File: src/rtl/s2p_frame_aligner.sv
// Serial-to-parallel deserialiser with sync-word frame alignment and a
// one-entry valid/ready output holding register.
module s2p_frame_aligner #(
   parameter int               WIDTH       = 8,
   parameter logic [WIDTH-1:0] SYNC_WORD   = 8'hBC,
   parameter int               FRAME_WORDS = 4,
   parameter int               MISS_LIMIT  = 2,
   parameter bit               LSB_FIRST   = 1'b0
) (
   input  logic             clk,
   input  logic             reset,
   input  logic             din,
   input  logic             din_en,
   output logic [WIDTH-1:0] pdata,
   output logic             pvalid,
   input  logic             pready,
   output logic             locked,
   output logic             overflow,
   output logic             sync_err
);

   localparam int BIT_W = (WIDTH > 1) ? $clog2(WIDTH) : 1;
   localparam int WC_W  = (FRAME_WORDS > 0) ? $clog2(FRAME_WORDS + 1) : 1;
   localparam int MC_W  = (MISS_LIMIT > 0) ? $clog2(MISS_LIMIT + 1) : 1;

   typedef enum logic [0:0] {
      ST_SEARCH = 1'b0,
      ST_LOCKED = 1'b1
   } state_t;

   state_t             r_state;
   state_t             w_state_n;
   logic [WIDTH-1:0]   r_sr;
   logic [WIDTH-1:0]   w_word;
   logic [BIT_W-1:0]   r_bit_cnt;
   logic [BIT_W-1:0]   w_bit_cnt_n;
   logic [WC_W-1:0]    r_word_cnt;
   logic [WC_W-1:0]    w_word_cnt_n;
   logic [MC_W-1:0]    r_miss_cnt;
   logic [MC_W-1:0]    w_miss_cnt_n;
   logic [MC_W-1:0]    w_miss_inc;
   logic               w_data_done;
   logic               w_sync_miss;

   logic [WIDTH-1:0]   r_pdata;
   logic               r_pvalid;
   logic               r_locked;
   logic               r_overflow;
   logic               r_sync_err;

   // Assembled word: the value the shift register takes if this bit is sampled.
   always_comb begin
      w_word = r_sr;
      if (LSB_FIRST) begin
         w_word = {din, r_sr[WIDTH-1:1]};
      end else begin
         w_word = {r_sr[WIDTH-2:0], din};
      end
   end

   assign w_miss_inc = r_miss_cnt + MC_W'(1);

   // Alignment FSM: next state, counters and per-word events.
   always_comb begin
      w_state_n    = r_state;
      w_bit_cnt_n  = r_bit_cnt;
      w_word_cnt_n = r_word_cnt;
      w_miss_cnt_n = r_miss_cnt;
      w_data_done  = 1'b0;
      w_sync_miss  = 1'b0;
      if (din_en) begin
         case (r_state)
            ST_SEARCH: begin
               if (w_word == SYNC_WORD) begin
                  w_state_n    = ST_LOCKED;
                  w_bit_cnt_n  = '0;
                  w_word_cnt_n = '0;
                  w_miss_cnt_n = '0;
               end else begin
                  w_state_n = ST_SEARCH;
               end
            end
            ST_LOCKED: begin
               if (r_bit_cnt == BIT_W'(WIDTH - 1)) begin
                  w_bit_cnt_n = '0;
                  if (r_word_cnt < WC_W'(FRAME_WORDS)) begin
                     w_data_done  = 1'b1;
                     w_word_cnt_n = r_word_cnt + WC_W'(1);
                  end else begin
                     w_word_cnt_n = '0;
                     if (w_word == SYNC_WORD) begin
                        w_miss_cnt_n = '0;
                     end else begin
                        w_sync_miss = 1'b1;
                        // Too many consecutive misses: search again from the live bit stream.
                        if (w_miss_inc == MC_W'(MISS_LIMIT)) begin
                           w_state_n    = ST_SEARCH;
                           w_miss_cnt_n = '0;
                        end else begin
                           w_miss_cnt_n = w_miss_inc;
                        end
                     end
                  end
               end else begin
                  w_bit_cnt_n = r_bit_cnt + BIT_W'(1);
               end
            end
            default: begin
               w_state_n = ST_SEARCH;
            end
         endcase
      end else begin
         w_state_n = r_state;
      end
   end

   // State, shift register and alignment counters.
   always_ff @(posedge clk or negedge reset) begin
      if (!reset) begin
         r_state    <= ST_SEARCH;
         r_sr       <= '0;
         r_bit_cnt  <= '0;
         r_word_cnt <= '0;
         r_miss_cnt <= '0;
      end else begin
         r_state    <= w_state_n;
         r_bit_cnt  <= w_bit_cnt_n;
         r_word_cnt <= w_word_cnt_n;
         r_miss_cnt <= w_miss_cnt_n;
         if (din_en) begin
            r_sr <= w_word;
         end else begin
            r_sr <= r_sr;
         end
      end
   end

   // Holding register, handshake and status pulses.
   always_ff @(posedge clk or negedge reset) begin
      if (!reset) begin
         r_pdata    <= '0;
         r_pvalid   <= 1'b0;
         r_locked   <= 1'b0;
         r_overflow <= 1'b0;
         r_sync_err <= 1'b0;
      end else begin
         r_locked   <= (w_state_n == ST_LOCKED);
         r_sync_err <= w_sync_miss;
         r_overflow <= w_data_done & r_pvalid & ~pready;
         if (w_data_done && (!r_pvalid || pready)) begin
            r_pdata  <= w_word;
            r_pvalid <= 1'b1;
         end else if (r_pvalid && pready) begin
            r_pvalid <= 1'b0;
         end else begin
            r_pvalid <= r_pvalid;
         end
      end
   end

   assign pdata    = r_pdata;
   assign pvalid   = r_pvalid;
   assign locked   = r_locked;
   assign overflow = r_overflow;
   assign sync_err = r_sync_err;

endmodule

File: config.mk
export PLATFORM = asap7
export DESIGN_NAME = s2p_frame_aligner
export DESIGN_NICKNAME = d
export VERILOG_FILES = /design/src/rtl/s2p_frame_aligner.sv
export SDC_FILE = /design/constraint.sdc
export NUM_CORES = 1
export LEC_CHECK = 0
export ABC_AREA = 0
export BUFFER_PORTS_ARGS = -buffer_cell BUFx2_ASAP7_75t_R
export CORE_MARGIN = 1
export CORE_UTILIZATION = 46
export CORNER = WC
export DETAILED_ROUTE_END_ITERATION = 8
export PLACE_DENSITY = 0.69
export SLEW_MARGIN = 20
export SYNTH_ARGS = -nofsm -noshare
export SYNTH_HDL_FRONTEND = slang
export SYNTH_SLANG_ARGS = --single-unit
File: constraint.sdc
# times in ps, capacitances in fF
create_clock -name clk -period 366 [get_ports clk]
set_clock_uncertainty 15 [all_clocks]
set_input_delay 18.3 -clock clk [delete_from_list [all_inputs] [get_ports clk]]
set_output_delay 18.3 -clock clk [all_outputs]
set_load 1 [all_outputs]
==> results.sh, run 1 <==
export IMPL_power_total_uw=263
export IMPL_drt_vias_per_instance=5.41
export IMPL_startpoint_type="flop"
export IMPL_ys_types=29
export IMPL_rsz0062_at_grt="true"
export IMPL_wirelength_um=332
export IMPL_wl_per_cell_um=1.33
export IMPL_r2r_slack_ps=5
export IMPL_combPwrFrac_pct=46.6
export IMPL_final_antenna_net_count=0
export IMPL_worst_path_max_delay_cell="DFFASRHQNx1"
export IMPL_min_period_ps=361
export IMPL_outcome="complete, no violations"
export IMPL_place_ws_ps=8.75
export IMPL_start_util_pct=48.6
export IMPL_setup_viol=0
export IMPL_io_pins=17
export IMPL_cp_top_family="flip-flops"
export IMPL_drt_first_pass_iters=4
export IMPL_critPathMaxFanout=7
export IMPL_cts_clk_slew_worst_paths_ps=73
export IMPL_grt_pass1_vias=1288
export IMPL_internal_power_uw=170
export IMPL_slew_headroom_pct=46.0
export IMPL_drv_slew=0
export IMPL_crit_path_cell_trace="NOR3x1, AND4x2, OA21x2, BUFx6f, OA21x2"
export IMPL_grt_total_usage_pct=6.14
export IMPL_cts_made_buffers=3
export IMPL_drc=0
export IMPL_yosysWarnings=1
export IMPL_dieArea_sq_um=72.6
export IMPL_port_buffers=16
export IMPL_cts_tree="built"
export IMPL_ir_drop_uv=3940
export IMPL_cts_max_path_buffers=2
export IMPL_crit_top_cell="OA21x2"
export IMPL_cpPeakStageDelay_ps=114
export IMPL_p_seq_share_pct=42.5
export IMPL_synth_seq_area_share_pct=52.3
export IMPL_final_cell_mix="BUFx2, DFFASRHQNx1, TIEHIx1"
export IMPL_nNetsFinal=209
export IMPL_path_buf_inv=1
export IMPL_cts_sinks=27
export IMPL_critical_path_endpoint_type="flop"
export IMPL_grt_overflow=0
export IMPL_grt_pass1_wl_um=546
export IMPL_power_leakage_nw=239
export IMPL_place_hpwl_um=243
export IMPL_stdcell_area_sq_um=25.1
export IMPL_powerDensity_mw_per_mm2=10500
export IMPL_post_dp_cell_area_sq_um=23.6
export IMPL_drv_cap=0
export IMPL_power_frac_clock_pct=10.8
export IMPL_period_share_pct=98.6
export IMPL_diodes=0
export IMPL_cts_root_buf="BUFx2"
export IMPL_switching_share_pct=35.3
export IMPL_drive_gt1_share_pct=41.4
export IMPL_grt_max_degree=28
export IMPL_clk_insertion_delay_late_ps=77
export IMPL_cts_max_level=1
export IMPL_fillCellCount=218
export IMPL_crit_type="flop to flop"
export IMPL_hold_class="primary input to flop"
export IMPL_fin_ws_ps=4.95
export IMPL_switching_power_uw=92.6
export IMPL_design_core_area_sq_um=40.2
export IMPL_tightest_slew_ps=173
export IMPL_rows=23
export IMPL_drt_iter0_markers=23
export IMPL_finalHoldViolations=0
export IMPL_yosys_register_bits=27
export IMPL_layout_commonest_cell="BUFx2"
export IMPL_via_count=1348
export IMPL_crit_arrival_ps=397
export IMPL_required_ps=402
export IMPL_dieWidth_um=8.52
export IMPL_gp_congestion=0.481
export IMPL_die_h_um=8.52
export IMPL_syn_avg_cell_area_sq_um=0.148
export IMPL_clock_fmax_mhz=2770
export IMPL_netlist_area_sq_um=19.6
export IMPL_netlist_instances=132
export IMPL_fin_setup_tns_ps=0
export IMPL_areaGrowthSynthToFinish_pct=28.4
## power by group through the flow
stage,Sequential [mW],Clock [mW],Combinational [mW]
detailed placement,0.114,0,0.118
global placement,0.113,0,0.117
finish,0.112,0.0285,0.122
CTS,0.112,0.0292,0.120
global route,0.113,0.0311,0.130
floorplan,0.116,0,0.0894
## worst min-delay path: cells and delay by family
family          cells  cell delay [ps]
simple gates        2               54
buf+inv             2               45
compound gates      1               16
## cells by family after synthesis
logic type	share of synthesized area, %
and+or+nand+nor	19.5
AOI/OAI and AO/OA	17.7
buffers and inverters	10.2
DFF	52.3
other	0.224
## area by class of cell
type	count	area (sq um)	share of cell area, %
Clock inverter	1	0.0875	0.348
Inverter	24	1.14	4.53
Tie cell	27	1.18	4.70
Clock buffer	3	0.219	0.871
Timing Repair Buffer	48	3.62	14.4
Tap cell	46	1.34	5.34
Sequential cell	27	10.2	40.8
Multi-Input combinational cell	73	7.29	29.0
## timing repair
action / 4_1_cts / 5_1_grt
setup buffers: 0 / 5
pin swaps: 1 / 2
gates cloned: 0 / 1
setup endpoints to repair: 5 / 9
hold buffers: 10 / 0
hold endpoints to repair: 33 / 0
resized for setup: 1 / 3
## path summary, 6_finish.rpt
path                                from             to  cells after the start
setup / recovery            r_bit_cnt[0]       pdata[5]                      5
min in group asynchronous          reset        r_sr[1]                      4
setup reg to reg            r_bit_cnt[0]       pdata[5]                      5
hold reg to reg            r_miss_cnt[1]  r_miss_cnt[1]                      2
max in group asynchronous          reset       pdata[5]                      4
hold / removal                       din         locked                      5
## state kept, by name, indices dropped and copies added, names as in the netlist
register    flops
r_word_cnt      3
r_miss_cnt      2
locked          1
pvalid          1
r_sr            7
sync_err        1
pdata           8
overflow        1
r_bit_cnt       3
## cell usage after synthesis, drive strengths merged
cell type	count	area share, %
OAI22	1	0.75
AND5	1	0.60
AO21	7	3.1
NOR2	3	1.3
INV	24	5.7
AND3	7	3.1
AO221	1	0.75
NOR3	1	0.82
BUF	7	4.5
DFFASRHQN	27	52
AO32	2	1.2
OR5	1	0.60
OR3	2	0.89
OR2	2	1.3
AND4	2	1.1
TIEHI	1	0.22
AO22	1	0.67
OR4	2	1.2
AOI21	3	1.8
AND2	5	2.2
NAND2	14	6.3
OA21	18	9.4
## routing by layer
| metal | up-vias | GRT usage (%) | wire (um) |
|---|---|---|---|
| M1 | 543 | - | - |
| M2 | 741 | 13.5 | 132 |
| M3 | 52 | 12.3 | 164 |
| M4 | 12 | 2.14 | 24 |
| M5 | 0 | 2.13 | 10 |
| M6 | 0 | 0 | 0 |
| M7 | - | 0 | 0 |
## through the flow
stage | cells | util [%] | hold slack [ps]
global placement | 229 | 58.6 | 43.4
detailed placement | 229 | 58.6 | 44.9
CTS | 243 | 61.2 | 1.65
floorplan | 158 | - | -24.9
global route | 249 | 62.4 | 1.15
finish | 249 | 62.4 | 4.95
Note: power is estimated with default switching activity, not from simulation.
==> run 2: changes to the inputs <==
RECOVER_POWER = 100   (was not set)
TNS_END_PERCENT = 20   (was not set)
==> results.sh, run 2 (same netlist as run 1, synthesis figures left out) <==
export IMPL_clk_insertion_delay_late_ps=75
export IMPL_period_share_pct=100
export IMPL_drc=0
export IMPL_dieArea_sq_um=72.6
export IMPL_via_count=1364
export IMPL_r2r_slack_ps=-1
export IMPL_cpPeakStageDelay_ps=110
export IMPL_setup_viol=2
export IMPL_critical_path_endpoint_type="flop"
export IMPL_design_core_area_sq_um=40.2
export IMPL_post_dp_cell_area_sq_um=23.5
export IMPL_required_ps=425
export IMPL_grt_overflow=0
export IMPL_critPathMaxFanout=6
export IMPL_place_ws_ps=8.81
export IMPL_wirelength_um=335
export IMPL_fillCellCount=223
export IMPL_startpoint_type="flop"
export IMPL_final_cell_mix="BUFx2, DFFASRHQNx1, TIEHIx1"
export IMPL_ir_drop_uv=3570
export IMPL_layout_commonest_cell="BUFx2"
export IMPL_cp_top_family="simple AND/OR/NAND/NOR gates"
export IMPL_place_hpwl_um=244
export IMPL_drv_cap=0
export IMPL_finalHoldViolations=0
export IMPL_cts_clk_slew_worst_paths_ps=67
export IMPL_drt_iter0_markers=27
export IMPL_cts_sinks=27
export IMPL_failed_checks="negative setup slack"
export IMPL_grt_pass1_wl_um=553
export IMPL_drv_slew=0
export IMPL_slew_headroom_pct=44.2
export IMPL_port_buffers=16
export IMPL_hold_class="primary input to flop"
export IMPL_crit_path_cell_trace="INVx2, OR4x2, OR2x2, OA21x2, AO32x1"
export IMPL_rsz0062_at_grt="true"
export IMPL_power_total_uw=261
export IMPL_start_util_pct=48.6
export IMPL_fin_ws_ps=-1.33
export IMPL_cts_tree="built"
export IMPL_dieWidth_um=8.52
export IMPL_path_buf_inv=1
export IMPL_wl_m2_um=115
export IMPL_powerDensity_mw_per_mm2=10600
export IMPL_min_period_ps=367
export IMPL_hold_slack_ps=6.65
export IMPL_cts_made_buffers=3
export IMPL_cts_max_path_buffers=2
export IMPL_clock_fmax_mhz=2720
export IMPL_power_leakage_nw=229
export IMPL_wl_m3_um=180
export IMPL_routed_wl_m4_um=31
export IMPL_stdcell_area_sq_um=24.6
export IMPL_largest_register_ffs=8
export IMPL_topRoutingLayerUsed="M5"
export IMPL_die_h_um=8.52
export IMPL_grt_max_degree=28
export IMPL_crit_type="flop to flop"
export IMPL_grt_pass1_vias=1284
export IMPL_cts_root_buf="BUFx2"
export IMPL_areaGrowthSynthToFinish_pct=25.8
export IMPL_worst_path_max_delay_cell="DFFASRHQNx1"
export IMPL_wl_per_cell_um=1.37
export IMPL_grt_total_usage_pct=6.22
export IMPL_io_pins=17
export IMPL_cts_max_level=1
export IMPL_tightest_slew_ps=179
export IMPL_crit_arrival_ps=426
export IMPL_drt_vias_per_instance=5.59
export IMPL_gp_congestion=0.492
export IMPL_nNetsFinal=204
export IMPL_rows=23
export IMPL_drt_first_pass_iters=3
export IMPL_outcome="finished, violations left"
export IMPL_drive_gt1_share_pct=38.9
export IMPL_diodes=0
export IMPL_final_antenna_net_count=0
## run 2: changes by cell type in the layout (fill, tap and decap cells not counted), sizes merged
cell	before	now
INV	25	24
BUF	51	47
## run 2: final timing paths
check | from | endpoint | cells past startpoint
setup / recovery | r_sr[5] | r_word_cnt[2] | 5
hold / removal | pready | overflow | 5
setup reg to reg | r_sr[5] | r_word_cnt[2] | 5
hold reg to reg | r_sr[0] | pdata[1] | 2
max in group asynchronous | reset | locked | 4
min in group asynchronous | reset | r_sr[3] | 4
## run 2: stage by stage
stage          cells  TNS [ps]  util, %
2_1_floorplan    158      -236        -
3_3_place_gp     228         0     58.4
3_5_place_dp     228         0     58.4
4_1_cts          241         0     60.8
5_1_grt          244     -49.6     61.1
6_report         244     -1.46     61.1
## run 2: worst min-delay path, stage by stage
cell    delay [ps]
BUFx2           19
BUFx2           24
BUFx2           24
NOR2x1          15
AND2x2          30
## run 2: per-layer routing
metal  GRT usage [%]  vias up
M1                 -      533
M2              13.0      753
M3              13.5       64
M4              1.97       14
M5              1.63        0
M6                 0        0
M7                 0        -
## run 2: area by class of cell
type | count | area [sq um] | area share, %
timing repair buffer | 43 | 3.24 | 13.2
sequential | 27 | 10.2 | 41.6
clock buffer | 4 | 0.292 | 1.19
inverter | 24 | 1.12 | 4.56
multi-input combinational | 73 | 7.19 | 29.2
tie | 27 | 1.18 | 4.80
tap | 46 | 1.34 | 5.45
## run 2: where the power goes
group | total, mW | leakage [nW] | internal (mW) | switching [mW]
Clock | 0.0280 | 3.77 | 0.00871 | 0.0193
Sequential | 0.112 | 68.2 | 0.0978 | 0.0140
Combinational | 0.122 | 157 | 0.0635 | 0.0578
## run 2: timing repair
action	CTS	global route
setup buffers	1	1
gates cloned	0	0
hold buffers	8	2
hold endpoints to repair	36	3
pin swaps	0	2
setup endpoints to repair	1	11
gates resized for setup	1	1
==> run 3: changes to the inputs <==
BUFFER_PORTS_ARGS = not set   (was -buffer_cell BUFx2_ASAP7_75t_R)
DONT_BUFFER_PORTS = 1   (was not set)
PLACE_DENSITY = 0.66   (was 0.69)
SETUP_SLACK_MARGIN = 50.0   (was not set)
==> results.sh, run 3 (same netlist as run 1, synthesis figures left out) <==
export IMPL_r2r_slack_ps=9
export IMPL_drv_slew=0
export IMPL_grt_overflow=0
export IMPL_diodes=0
export IMPL_design_core_area_sq_um=40.2
export IMPL_cts_made_buffers=3
export IMPL_drt_iter0_markers=27
export IMPL_cts_max_path_buffers=2
export IMPL_drc=0
export IMPL_required_ps=425
export IMPL_clock_fmax_mhz=2800
export IMPL_dieArea_sq_um=72.6
export IMPL_drt_first_pass_iters=4
export IMPL_cts_sinks=27
export IMPL_start_util_pct=48.6
export IMPL_final_cell_mix="BUFx2, DFFASRHQNx1, TIEHIx1"
export IMPL_wl_per_cell_um=1.39
export IMPL_fin_cells=244
export IMPL_drv_cap=0
export IMPL_failed_checks="negative hold slack"
export IMPL_nNetsFinal=204
export IMPL_cts_clk_slew_worst_paths_ps=68
export IMPL_rsz0062_at_grt="true"
export IMPL_dp_cells=212
export IMPL_startpoint_type="flop"
export IMPL_areaGrowthSynthToFinish_pct=26.7
export IMPL_endpoint="r_miss_cnt[0]"
export IMPL_r2r_end="r_miss_cnt[0]"
export IMPL_place_hpwl_um=238
export IMPL_die_h_um=8.52
export IMPL_use_m2_pct=13.3
export IMPL_multiInputGateArea_sq_um=7.29
export IMPL_slew_headroom_pct=44.5
export IMPL_power_leakage_nw=236
export IMPL_dieWidth_um=8.52
export IMPL_tightest_slew_ps=177
export IMPL_fin_setup_tns_ps=0
export IMPL_setup_viol=0
export IMPL_grt_pass1_wl_um=575
export IMPL_grt_max_degree=28
export IMPL_critical_path_endpoint_type="flop"
export IMPL_period_share_pct=97.5
export IMPL_via_count=1340
export IMPL_outcome="finished, violations left"
export IMPL_final_antenna_net_count=0
export IMPL_powerDensity_mw_per_mm2=10300
export IMPL_cts_tree="built"
export IMPL_rr_worst_depth=5
export IMPL_grt_pass1_vias=1323
export IMPL_min_delay_start="din_en"
export IMPL_hold_slack_ps=-58.7
export IMPL_min_period_ps=357
export IMPL_gr_usage_m4_pct=1.91
export IMPL_critPathMaxFanout=6
export IMPL_hold_class="primary input to flop"
export IMPL_port_buffers=0
export IMPL_cts_max_level=1
export IMPL_crit_arrival_ps=416
export IMPL_io_pins=17
export IMPL_grt_total_usage_pct=6.40
export IMPL_fillCellCount=216
export IMPL_layout_commonest_cell="BUFx2"
export IMPL_ir_drop_uv=3730
export IMPL_seq_area_sq_um=10.2
export IMPL_clk_insertion_delay_late_ps=75
export IMPL_crit_start="r_sr[0]"
export IMPL_power_total_uw=256
export IMPL_crit_type="flop to flop"
export IMPL_drive_gt1_share_pct=39.9
export IMPL_use_m3_pct=14.2
export IMPL_worstReg2RegStart="r_sr[0]"
export IMPL_rows=23
export IMPL_finalHoldViolations=14
export IMPL_wirelength_um=338
export IMPL_grt_busiest_layer="M3"
export IMPL_cts_root_buf="BUFx2"
export IMPL_largest_register_ffs=8
export IMPL_drt_vias_per_instance=5.49
export IMPL_gp_congestion=0.472
## run 3: cell count changes in the layout (fill, tap and decap cells not counted)
cell | previous run | this run
AND4x1 | 1 | 0
AND4x2 | 1 | 2
BUFx2 | 44 | 42
BUFx3 | 2 | 3
BUFx4f | 0 | 1
INVx1 | 22 | 21
INVx2 | 1 | 2
OR2x2 | 2 | 1
OR2x6 | 0 | 1
## run 3: final cells by class
type / instances / area share (%)
timing repair buffer: 43 / 13.3
sequential: 27 / 41.3
multi-input combinational: 73 / 29.4
clock buffer: 4 / 1.18
tie: 27 / 4.77
tap: 46 / 5.41
inverter: 24 / 4.59
## run 3: critical path, cell delays in order, from the launching register on
cell and delay [ps]:
DFFASRHQNx1 112, INVx2 22, OR4x2 71, OR2x6 48
AO21x1 39, AO221x1 48
## run 3: what timing repair did
action | CTS | global route
gates resized for setup | 4 | 4
setup buffers | 3 | 3
endpoints found under the hold margin | 54 | 15
pin swaps | 4 | 6
setup endpoints to repair | 18 | 21
cloned | 1 | 0
hold buffers | 19 | 2
## run 3: power breakdown
part / internal [mW] / switching [mW]
clock: 0.00871 / 0.0193
combinational: 0.0595 / 0.0566
sequential: 0.0978 / 0.0138
## run 3: how the worst min path moves through the flow
stage                        end  slack (ps)  depth (start not counted)
global route        r_bit_cnt[0]         -65                          2
detailed placement      pdata[6]         -24                          0
global placement        pdata[6]         -24                          0
floorplan                 locked         -25                          0
finish              r_bit_cnt[0]         -59                          2
CTS                 r_bit_cnt[0]         -60                          2
## run 3: per-layer routing
metal | wire length, um | vias up
M1 | - | 533
M4 | 31 | 10
M7 | 0 | -
M2 | 111 | 734
M3 | 188 | 63
M5 | 7 | 0
M6 | 0 | 0
## run 3: metrics by stage
stage                     area [sq um]  util [%]  setup slack, ps
after floorplan                   20.7         -            -28.3
after detailed placement          22.3      55.5             7.36
after global routing              24.8      61.6            -2.95
final                             24.8      61.6             9.22
after global placement            22.3      55.5             9.36
after CTS                         24.3      60.5             6.37
